<file path="src/rtl/regfile_decoder_pipe.sv">
// regfile_decoder_pipe
// Register-file address decoder with one pipeline stage. Turns per-port
// read ids and a write id into registered one-hot wordlines, flags
// write-to-read bypass per read port and keeps a saturating 8-bit count
// of bypass events.
//
// Optional build macro: ZERO_REG_EN
//   defined   : register 0 is hardwired zero. A write to id 0 is dropped
//               (wr_wl = 0, wr_drop = 1), never bypasses, and a read of
//               id 0 raises rd_zero for that port.
//   undefined : register 0 is ordinary; rd_zero and wr_drop stay 0.
//
// Parameters
//   ADDR_W  register-id width, N = 2**ADDR_W entries
//   NUM_RD  number of read ports
// Ports
//   clk      rising-edge clock
//   rst      synchronous active-high reset, clears every output
//   stall    holds all output registers (cnt_clr still acts)
//   rd_en    per-port read enable
//   rd_id    read ids, port i at [i*ADDR_W +: ADDR_W]
//   wr_en    write enable
//   wr_id    write id
//   cnt_clr  clears hz_cnt, overriding stall and increment
//   rd_wl    one-hot read wordlines, port i at [i*N +: N]
//   wr_wl    one-hot write wordline
//   byp      per-port write-to-read bypass flag
//   rd_zero  per-port read of register 0 (ZERO_REG_EN only)
//   wr_drop  write suppressed (ZERO_REG_EN only)
//   hz_cnt   saturating count of bypass events
module regfile_decoder_pipe #(
  parameter  int ADDR_W = 4,
  parameter  int NUM_RD = 2,
  localparam int N      = 2 ** ADDR_W
) (
  input  logic                     clk,
  input  logic                     rst,
  input  logic                     stall,
  input  logic [NUM_RD-1:0]        rd_en,
  input  logic [NUM_RD*ADDR_W-1:0] rd_id,
  input  logic                     wr_en,
  input  logic [ADDR_W-1:0]        wr_id,
  input  logic                     cnt_clr,
  output logic [NUM_RD*N-1:0]      rd_wl,
  output logic [N-1:0]             wr_wl,
  output logic [NUM_RD-1:0]        byp,
  output logic [NUM_RD-1:0]        rd_zero,
  output logic                     wr_drop,
  output logic [7:0]               hz_cnt
);

  logic [NUM_RD*N-1:0] rd_wl_nxt;
  logic [N-1:0]        wr_wl_nxt;
  logic [NUM_RD-1:0]   byp_nxt;
  logic [NUM_RD-1:0]   rd_zero_nxt;
  logic                wr_drop_nxt;
  logic                wr_ok;
  logic [ADDR_W-1:0]   rd_sel;
  logic [8:0]          byp_pop;
  logic [9:0]          hz_sum;
  logic [7:0]          hz_nxt;

  always_comb begin
    rd_wl_nxt   = '0;
    wr_wl_nxt   = '0;
    byp_nxt     = '0;
    rd_zero_nxt = '0;
    wr_drop_nxt = 1'b0;
    rd_sel      = '0;
    byp_pop     = '0;
`ifdef ZERO_REG_EN
    // A write to register 0 is discarded, which also kills any bypass to id 0.
    wr_ok       = wr_en & (wr_id != '0);
    wr_drop_nxt = wr_en & (wr_id == '0);
`else
    wr_ok       = wr_en;
`endif
    for (int unsigned j = 0; j < N; j++) begin
      wr_wl_nxt[j] = wr_ok && (wr_id == ADDR_W'(j));
    end
    for (int unsigned i = 0; i < NUM_RD; i++) begin
      rd_sel = rd_id[i*ADDR_W +: ADDR_W];
      for (int unsigned j = 0; j < N; j++) begin
        rd_wl_nxt[i*N + j] = rd_en[i] && (rd_sel == ADDR_W'(j));
      end
      byp_nxt[i] = rd_en[i] && wr_ok && (rd_sel == wr_id);
`ifdef ZERO_REG_EN
      rd_zero_nxt[i] = rd_en[i] && (rd_sel == '0);
`endif
      byp_pop = byp_pop + 9'(byp_nxt[i]);
    end
    hz_sum = 10'(hz_cnt) + 10'(byp_pop);
    hz_nxt = (hz_sum > 10'd255) ? 8'hFF : hz_sum[7:0];
  end

  always_ff @(posedge clk) begin
    if (rst) begin
      rd_wl   <= '0;
      wr_wl   <= '0;
      byp     <= '0;
      rd_zero <= '0;
      wr_drop <= 1'b0;
      hz_cnt  <= '0;
    end else begin
      if (!stall) begin
        rd_wl   <= rd_wl_nxt;
        wr_wl   <= wr_wl_nxt;
        byp     <= byp_nxt;
        rd_zero <= rd_zero_nxt;
        wr_drop <= wr_drop_nxt;
      end
      if (cnt_clr) begin
        hz_cnt <= '0;
      end else if (!stall) begin
        hz_cnt <= hz_nxt;
      end
    end
  end

endmodule
</file>
<file path="config.mk">
export PLATFORM = ihp-sg13g2
export DESIGN_NAME = regfile_decoder_pipe
export DESIGN_NICKNAME = d
export VERILOG_FILES = /design/src/rtl/regfile_decoder_pipe.sv
export SDC_FILE = /design/constraint.sdc
export NUM_CORES = 1
export LEC_CHECK = 0
export BUFFER_PORTS_ARGS = -buffer_cell sg13g2_buf_2
export CAP_MARGIN = 20
export CORE_UTILIZATION = 55
export DETAILED_ROUTE_END_ITERATION = 6
export PLACE_DENSITY_LB_ADDON = 0.08
export REMOVE_ABC_BUFFERS = 1
export SLEW_MARGIN = 20
export SYNTH_ARGS = -nofsm -noshare
export SYNTH_HDL_FRONTEND = slang
export SYNTH_SLANG_ARGS = --single-unit
</file>
<file path="constraint.sdc">
create_clock -name clk -period 2.14 [get_ports clk]
set_input_delay 0.214 -clock clk [delete_from_list [all_inputs] [get_ports clk]]
set_output_delay 0.214 -clock clk [all_outputs]
set_load 0.01 [all_outputs]
</file>
# Yosys cells after proc, flatten, opt, wreduce, memory -nomap -nowiden
# Index checks and enable logic that the tools add are counted.
# W data, S select, Z words.
dict set report op_classes {
  add_sub_neg 2
  n_lt_le_gt_ge 1
  n_eq_ne 47
  mux 1
  n_reduce_logical 56
}
# cell count
set op_table {}
lappend op_table {{$eq A4 B4 Y1 const B} 24}
lappend op_table {{$logic_and A1 B1 Y1} 52}
lappend op_table {{$eq A4 B3 Y1 const B} 12}
lappend op_table {{$eq A4 B2 Y1 const B} 6}
lappend op_table {{$eq A4 B1 Y1 const B} 3}
lappend op_table {{$logic_not A4 Y1} 3}
lappend op_table {{$add A8 B2 Y9} 1}
lappend op_table {{$gt A9 B8 Y1 const B} 1}
lappend op_table {{$eq A4 B4 Y1} 2}
lappend op_table {{$mux W8} 1}
lappend op_table {{$add A1 B1 Y2} 1}
lappend op_table {{$reduce_or A2 Y1} 1}
dict set report totals {
  register_bits 58
  input_bits 19
  output_inout_bits 61
  wordCells 111
}

# Longest topological paths before layout
# Gate-level depths: netlist of the first run.
dict set report depth {
  ltp_word 6
  mapped_depth 7
  depth_no_buf 6
}

# Least setup slack after synthesis of the first run
# OpenSTA, ideal clock, no wires.
dict set report synth_path {
  path_type {input -> register}
  start {input port rd_en[1]}
  end {register hz_cnt[2]}
  setup_ps 121
  arrival_ps 1078
  required_time_ps 2019
  slack_ps 941
  path_stages 7
  path_buffers 1
  cell_sequence {and2_1 nand4_1 nor4_1 a221oi_1 buf_4 or3_1 nand3_1}
}
dict set report synth_between {
  elab_chain_len 6
}
# item line_no
set synth_lines {}
lappend synth_lines {{start, declared} 39} ;# input logic [NUM_RD-1:0] rd_en,
lappend synth_lines {{$logic_and A1 B1 Y1 (*) (2 in a row)} 86} ;# byp_nxt[i] = rd_en[i] && wr_ok && (rd_sel == wr_id);
lappend synth_lines {{$add A1 B1 Y2 (*)} 90} ;# byp_pop = byp_pop + 9'(byp_nxt[i]);
lappend synth_lines {{$add A8 B2 Y9 (*)} 92} ;# hz_sum = 10'(hz_cnt) + 10'(byp_pop);
lappend synth_lines {{$gt A9 B8 Y1} 93} ;# hz_nxt = (hz_sum > 10'd255) ? 8'hFF : hz_sum[7:0];
lappend synth_lines {{$mux W8 (*)} 93}
lappend synth_lines {{end signal, assigned} 115} ;# hz_cnt <= hz_nxt;
lappend synth_lines {{end, declared} 49} ;# output logic [7:0] hz_cnt
# Mark *: on every way between the ends. The rest lies on a longest branch, timed or not.
# A chain may end at the register's enable or synchronous reset.

# Worst setup path in the final report of the first run
dict set report layout_path {
  start {register hz_cnt[1]}
  end {register hz_cnt[3]}
}
dict set report layout_between {
  elab_chain_len 3
}
# item line_no
set layout_lines {}
lappend layout_lines {{$add A8 B2 Y9 (*)} 92}
lappend layout_lines {{$gt A9 B8 Y1} 93}
lappend layout_lines {{$mux W8 (*)} 93}
# Marks and branches as above.

==> flow_summary.yaml, run 1 <==
die:
  start_util_pct: 58.5
  die_area_sq_mm: 0.0171
  tapcell.inserted: 0
  fp-row-count: 24
  chipWidth_um: 131
  die_height_um: 131
  core-area_sq_mm: 0.00862
  boundaryPins: 80
grt:
  grt_pass1_vias: 2620
  antenna_violations_before_repair: 0
  groute.usage.overall_pct: 8.78
  grt_pass1_wl_um: 16800
  grt.overflow.total: 0
  maximum_number_of_pins_on_one_net_before_global_route_repair: 17
clocking:
  ctsHtreeMaxLevel: 4
  numCtsBuffers: 17
  clock_sink_count: 58
  clk_latency_ns: 0.33
  tritoncts: "done"
  cts_hold_repair.buffers: 0
  clockRootBuffer: "sg13g2_buf_4"
  post_cts.resized_instances: 0
  cts_max_path_buffers: 2
  clock_transition_at_the_register_clock_pins_on_the_worst_setup_and_hold_paths_after_cts_ns: 0.03
  post-cts-setup-buffer-count: 0
logic_synthesis:
  count_of_yosys_warnings_during_synthesis: 1
  synthesis.area_sq_mm: 0.00504
  ys_seq_elements: 58
  ys_seq_area_share_pct: 56.4
  post_synth_num_cell_types: 30
  synth-compound-area-share_pct: 12.9
  synth_cells: 297
  synthMuxAreaShare_pct: 1.44
  post_synth_xor_area_fraction_pct: 1.73
  mean_post_synth_cell_area_sq_um: 17.0
  simple_gate_share_of_the_synthesized_area_pct: 23.5
  combinational_family_with_the_most_area_after_synthesis: "simple AND/OR/NAND/NOR gates"
setup_path:
  worst-setup-path-type: "flop to flop"
  worst_r2r_setup_slack_ns: 0.73
  slowest_stage: "sg13g2_nor2b_1"
  cp_cell_sequence: "nor2b_1, nand2_1, nor4_1, a221oi_1, or3_1, nand3_1"
  critical_path_arrival_ns: 1.62
  setup.worst_path.end_class: "flop"
  worst-r2r-cell-count: 6
  critical_path.n_buffers_inverters: 0
  critical_path_required_ns: 2.35
  critical_path.startpoint_type: "flop"
  worstPathMaxFanout: 7
  r2r_start: "hz_cnt[1]"
  critPathMaxStageDelay_ns: 0.25
  cpLargestDelayFamily: "simple AND/OR/NAND/NOR gates"
  worst_r2r_endpoint: "hz_cnt[3]"
power_and_ir_drop:
  netSwitchingFraction_pct: 16.1
  share_comb_of_total_power_pct: 4.7
  clock_network_power_share_pct: 35.7
  seq_power_share_pct: 59.6
  p_int_w: 0.00208
  power_density_over_the_cells_mw_per_mm2: 377
  power_leakage_nw: 161
  switching_pwr_w: 0.000400
  max-vdd-ir-drop_mv: 3.02
timing:
  finalCritPeriodShare_pct: 66.1
  setup-tns-final_ns: 0
  timing.final.setup_violations: 0
  timing.final.hold_violations: 0
  finalWorstSetupSlack_ns: 0.726
  worst_pin_slew_ns: 0.448
  timing.final.crit_period_ns: 1.41
  timing.slew.headroom_pct: 82.1
  max_fanout_violation_count: 1
  drv_slew: 0
  max_freq_mhz: 707
  timing.clock.skew_ns: 0.000603
  grt_setup_unrepaired: "no"
status:
  run_status: "finished with violations"
  violations: "max-fanout violations"
routing:
  dr_total_vias: 2543
  drt-vias-per-instance: 5.56
  drt_drc_violations_left: 0
  wire_per_inst_um: 23.5
  drt-total-wl_um: 10800
  routedLengthmetal2_um: 6070
  detailroute.wirelength.metal4_um: 246
  dr_wl_metal3_um: 4400
  drt_iter0_drc: 200
  drt_pass1_iterations: 4
  antenna_left: 0
placement:
  placement.setup.worst_slack_ns: 0.595
  place_inst: 434
  portBuffers: 76
  hpwl_um: 8500
  gpl.final_weighted_congestion: 0.534
finish:
  register_area_sq_mm: 0.00284
  layout.nets: 472
  drive_gt1_share_pct: 21.0
  final_util_pct: 76.4
  flow.area_growth_from_synthesis_pct: 30.7
  n_fill_cell: 401
  fin_cells: 457
  diodes: 0
  multiInputGateArea_sq_mm: 0.00199
worst_hold_path:
  hold_start: "stall"
  holdPathEnd: "rd_wl[9]"
  holdCritPathClass: "input port to flop"
  hold-path-cell-count: 3
run:
  timing.max_cap.violations: 0
[synth_stat cells]
cell type        count  area, sq um
sg13g2_o21ai_1       3         27.2
sg13g2_inv_1        10         54.4
sg13g2_tielo         1         7.26
sg13g2_a221oi_1      2         29.0
sg13g2_xor2_1        2         29.0
sg13g2_dfrbpq_1     58         2840
sg13g2_or4_1         1         14.5
sg13g2_nor4_1        1         10.9
sg13g2_mux2_1        4         72.6
sg13g2_nor2b_1       8         72.6
sg13g2_and3_1        3         38.1
sg13g2_nor3_1       18          163
sg13g2_a21oi_1       5         45.4
sg13g2_nand2b_1     10         90.7
sg13g2_tiehi         1         7.26
sg13g2_nand4_1       6         65.3
sg13g2_or3_1         1         12.7
sg13g2_a21o_1        2         25.4
sg13g2_nand3b_1      1         12.7
sg13g2_buf_1        17          123
sg13g2_nor2_2        1         10.9
sg13g2_nand2_1      11         79.8
sg13g2_a22oi_1      48          521
sg13g2_nor2_1       58          421
sg13g2_xnor2_1       4         58.1
sg13g2_or2_2         1         10.9
sg13g2_nor3_2        1         16.3
sg13g2_nand3_1      12          109
sg13g2_buf_4         1         14.5
sg13g2_and2_1        6         54.4
[power by group through the flow]
stage / Sequential (W) / Combinational (W) / Clock, W
2_1_floorplan: 0.00149 / 0.0000504 / 0
3_3_place_gp: 0.00149 / 0.000112 / 0
3_5_place_dp: 0.00149 / 0.000114 / 0
4_1_cts: 0.00148 / 0.000114 / 0.000900
5_1_grt: 0.00148 / 0.000131 / 0.000948
6_report: 0.00148 / 0.000117 / 0.000887
[worst reg2reg max path: cells and delay by family (launching register included)]
kind / cells / stage delay [ns]
and+or+nand+nor: 5 / 0.84
DFF: 1 / 0.21
AOI/OAI and AO/OA: 1 / 0.25
[routing by layer]
metal	part of all wire, %	track usage, %
Metal4	2.3	0.245
Metal2	56	24.1
Metal5	0.31	0
Metal3	41	12.4
[metrics by stage]
step / hold slack [ns] / power, W / area, sq um
2_1_floorplan: 0.267 / 0.00154 / 5330
3_3_place_gp: 0.308 / 0.00160 / 6170
3_5_place_dp: 0.317 / 0.00161 / 6170
4_1_cts: 0.126 / 0.00249 / 6590
5_1_grt: 0.117 / 0.00256 / 6590
6_report: 0.136 / 0.00248 / 6590
[state kept, by name, indices dropped and copies added, names as in the netlist]
| signal | cells |
|---|---|
| byp | 2 |
| rd_wl | 32 |
| wr_wl | 16 |
| hz_cnt | 8 |
[cell usage in the layout (no fill, tap or decap), drive strengths merged, types with 8 or more instances in the layout]
| cell type | instances |
|---|---|
| buf | 113 |
| nor2 | 59 |
| dfrbpq | 58 |
| tiehi | 58 |
| a22oi | 48 |
| nor3 | 19 |
| inv | 16 |
| nand3 | 12 |
| nand2 | 11 |
| nand2b | 10 |
| nor2b | 8 |
[area by class of cell]
type                       instances  share of cell area (%)
clock buffer                      17                    5.95
multi-input combinational        209                    30.2
timing repair buffer              96                    12.7
tie                               61                    6.72
clock inverter                     6                   0.496
sequential                        58                    43.1
inverter                          10                   0.826
[worst max path at each step]
stage | from | end | slack [ns] | cells after the start
3_5_place_dp | stall | hz_cnt[1] | 0.60 | 9
5_1_grt | hz_cnt[1] | hz_cnt[3] | 0.58 | 6
4_1_cts | hz_cnt[1] | hz_cnt[3] | 0.74 | 6
3_3_place_gp | stall | hz_cnt[1] | 0.60 | 9
6_report | hz_cnt[1] | hz_cnt[3] | 0.73 | 6
2_1_floorplan | rd_en[1] | hz_cnt[2] | 0.92 | 6
[logic make-up after synthesis]
kind of cell	count (synthesis)
AND/OR/NAND/NOR	139
multiplexers	4
XOR/XNOR	6
buffers and inverters	28
other	2
flip-flops	58
AO/OA/AOI/OAI	60
Note: power is estimated with default switching activity, not from simulation.
==> run 2: changes to the inputs <==
--- a/config.mk
+++ b/config.mk
@@ -5,9 +5,10 @@
 export SDC_FILE = /design/constraint.sdc
 export NUM_CORES = 1
 export LEC_CHECK = 0
+export ABC_AREA = 1
 export BUFFER_PORTS_ARGS = -buffer_cell sg13g2_buf_2
 export CAP_MARGIN = 20
-export CORE_UTILIZATION = 55
+export CORE_UTILIZATION = 48
 export DETAILED_ROUTE_END_ITERATION = 6
 export PLACE_DENSITY_LB_ADDON = 0.08
 export REMOVE_ABC_BUFFERS = 1
==> constraint.sdc (replaced) <==
create_clock -name clk -period 1.2 [get_ports clk]
set_input_delay 0.12 -clock clk [delete_from_list [all_inputs] [get_ports clk]]
set_output_delay 0.12 -clock clk [all_outputs]
set_load 0.01 [all_outputs]
==> run 2 against run 1 <==
Compared with the run above: the flow still finishes with violations (max-fanout violations); synthesized area down 3.7%; worst setup slack worse by 0.62 ns; combinational power up 91%; fmax up 29%; sequential power up 78%; flip-flop and latch count unchanged; global-route usage down 0.58 points; sequential share of layout area down 0.47 points; via count down 0.43%; synthesized cell count down 3.4%; core utilization down 8.5 points; critical endpoint is now hz_cnt[6]; largest cell class unchanged; largest power group unchanged.
==> flow_summary.yaml, run 2 <==
timing:
  finalCritPeriodShare_pct: 91.0
  timing.slew.headroom_pct: 86.7
  grt_setup_unrepaired: "no"
  timing.final.crit_period_ns: 1.09
  timing.final.hold_violations: 0
  finalWorstSetupSlack_ns: 0.108
  hold_slack_ns: 0.0674
  timing.clock.skew_ns: 0.00398
  worst_pin_slew_ns: 0.335
  timing.final.setup_violations: 0
  drv_slew: 0
  max_freq_mhz: 916
  max_fanout_violation_count: 1
finish:
  largest_registers: "rd_wl: 32 flops, wr_wl: 16 flops, hz_cnt: 8 flops"
  largest_register_ff_count: 32
  layout.nets: 494
  flow.area_growth_from_synthesis_pct: 37.2
  layout.cells.most_common: "sg13g2_buf_2"
  final_design_area_no_fill_sq_mm: 0.00666
  diodes: 0
  drive_gt1_share_pct: 24.2
  layout_common_cells: "sg13g2_buf_2, sg13g2_dfrbpq_1, sg13g2_tiehi"
  biggest_register: "rd_wl"
clocking:
  clock_transition_at_the_register_clock_pins_on_the_worst_setup_and_hold_paths_after_cts_ns: 0.03
  numCtsBuffers: 17
  cts_max_path_buffers: 2
  clock_sink_count: 58
  tritoncts: "done"
  clk_latency_ns: 0.33
  ctsHtreeMaxLevel: 4
  clockRootBuffer: "sg13g2_buf_4"
setup_path:
  setup.worst_path.end_class: "flop"
  critical_path_arrival_ns: 1.31
  worstPathMaxFanout: 3
  critical_path.n_buffers_inverters: 2
  slowest_stage: "sg13g2_dfrbpq_1"
  cpLargestDelayFamily: "simple AND/OR/NAND/NOR gates"
  critical_path_required_ns: 1.42
  worst-setup-path-type: "flop to flop"
  cp_cell_sequence: "inv_1, nor2_2, a21oi_2, nor3_2, nand3_1, nor2_2, buf_2, nand2_1, nor2_1, nor2_1"
  critical_path.startpoint_type: "flop"
  critPathMaxStageDelay_ns: 0.19
routing:
  detailroute.wirelength.metal4_um: 112
  antenna_left: 0
  dr_total_vias: 2532
  drt-vias-per-instance: 5.29
  drt_pass1_iterations: 4
  routedLengthmetal2_um: 5910
  drt_iter0_drc: 180
  wire_per_inst_um: 21.8
  dr_wl_metal3_um: 4400
  drt-total-wl_um: 10400
  drt_drc_violations_left: 0
die:
  die_height_um: 136
  core-area_sq_mm: 0.00981
  chipWidth_um: 136
  die_area_sq_mm: 0.0184
  start_util_pct: 49.5
  tapcell.inserted: 0
  boundaryPins: 80
  fp-row-count: 26
logic_synthesis:
  synth_cells: 287
  synthesis.area_sq_mm: 0.00486
  synth.most_common_cell: "sg13g2_dfrbpq_1"
  ys_seq_elements: 58
  synth-main-ff-cell: "sg13g2_dfrbpq_1"
  mean_post_synth_cell_area_sq_um: 16.9
  synth.top_cell.area_share_pct: 58.5
  count_of_yosys_warnings_during_synthesis: 1
  synth_top_area_cell: "sg13g2_dfrbpq_1"
  ys_seq_area_share_pct: 58.5
  post_synth_num_cell_types: 25
  ys_top_cells_by_area: "sg13g2_dfrbpq_1, sg13g2_a22oi_1, sg13g2_nor2_1"
  synth.top_cells.by_count: "sg13g2_dfrbpq_1, sg13g2_nor2_1, sg13g2_a22oi_1"
run:
  timing.max_cap.violations: 0
grt:
  maximum_number_of_pins_on_one_net_before_global_route_repair: 17
  grt_pass1_wl_um: 16300
  grt.overflow.total: 0
  grt_pass1_vias: 2643
  groute.usage.overall_pct: 8.20
  antenna_violations_before_repair: 0
status:
  violations: "max-fanout violations"
  run_status: "finished with violations"
placement:
  standard_cell_area_after_detailed_placement_sq_mm: 0.00621
  portBuffers: 76
  gpl.final_weighted_congestion: 0.519
  placement.setup.worst_slack_ns: -0.215
  hpwl_um: 8240
power_and_ir_drop:
  power_density_over_the_cells_mw_per_mm2: 669
  fin_total_pwr_w: 0.00446
  max-vdd-ir-drop_mv: 8.30
  power_leakage_nw: 228
worst_hold_path:
  holdCritPathClass: "input port to flop"
run 2: cell types whose count changed after synthesis, sizes merged, moves of 6 or more:
cell / change
nor3: +9
a21oi: +6
nand2: +6
inv: +17
nand3: -8
nand2b: -8
nor2b: -6
run 2: cell type report:
class                   instances  area [sq um]
tie cells                      61           443
repair buffers                126          1080
clock inverters                 6          32.7
multi-input cells             184          1710
flip-flops and latches         58          2840
clock buffers                  17           392
fillers                       512          3150
inverters                      27           165
run 2: final timing paths:
path | startpoint | end | slack (ns) | depth (start not counted)
setup reg to reg | hz_cnt[0] | hz_cnt[6] | 0.11 | 10
setup / recovery | hz_cnt[0] | hz_cnt[6] | 0.11 | 10
hold reg to reg | rd_wl[11] | rd_wl[11] | 0.33 | 2
hold / removal | stall | wr_wl[12] | 0.07 | 3
run 2: power by group:
group | internal [W] | total (W) | switching [W]
clock | 0.00102 | 0.00160 | 0.000577
sequential | 0.00264 | 0.00264 | 0.00000534
combinational | 0.0000745 | 0.000224 | 0.000149
total | 0.00373 | 0.00446 | 0.000732
run 2: metrics by stage:
step	cells	setup TNS (ns)	util (%)
after global placement	454	-0.994	63.2
after floorplan	330	-0.461	-
final	479	0	67.9
after global routing	479	0	67.9
after detailed placement	454	-1.56	63.2
after CTS	478	0	67.7
run 2: timing repair:
item,CTS,global route
hold buffers,1,0
setup buffers,0,1
hold endpoints to repair,2,0
endpoints found under the setup margin,0,4
resized for setup,0,1
run 2: cell families after synthesis:
family,Yosys count,synth area share [%]
simple gates,113,19.5
xor+xnor,5,1.50
buf+inv,43,5.94
other cells,2,0.299
compound gates,66,14.2
flops,58,58.5
run 2: tightest hold or removal path, stage by stage:
cell,delay (ns)
sg13g2_buf_2,0.11
sg13g2_a22oi_1,0.09
sg13g2_nor2_1,0.04
run 2: routing by layer:
layer	track usage, %	part of all wire, %	vias to the layer above
Metal1	-	-	1353
Metal3	12.4	42	39
Metal2	21.5	57	1136
Metal5	0	0.086	-
Metal4	0	1.1	4
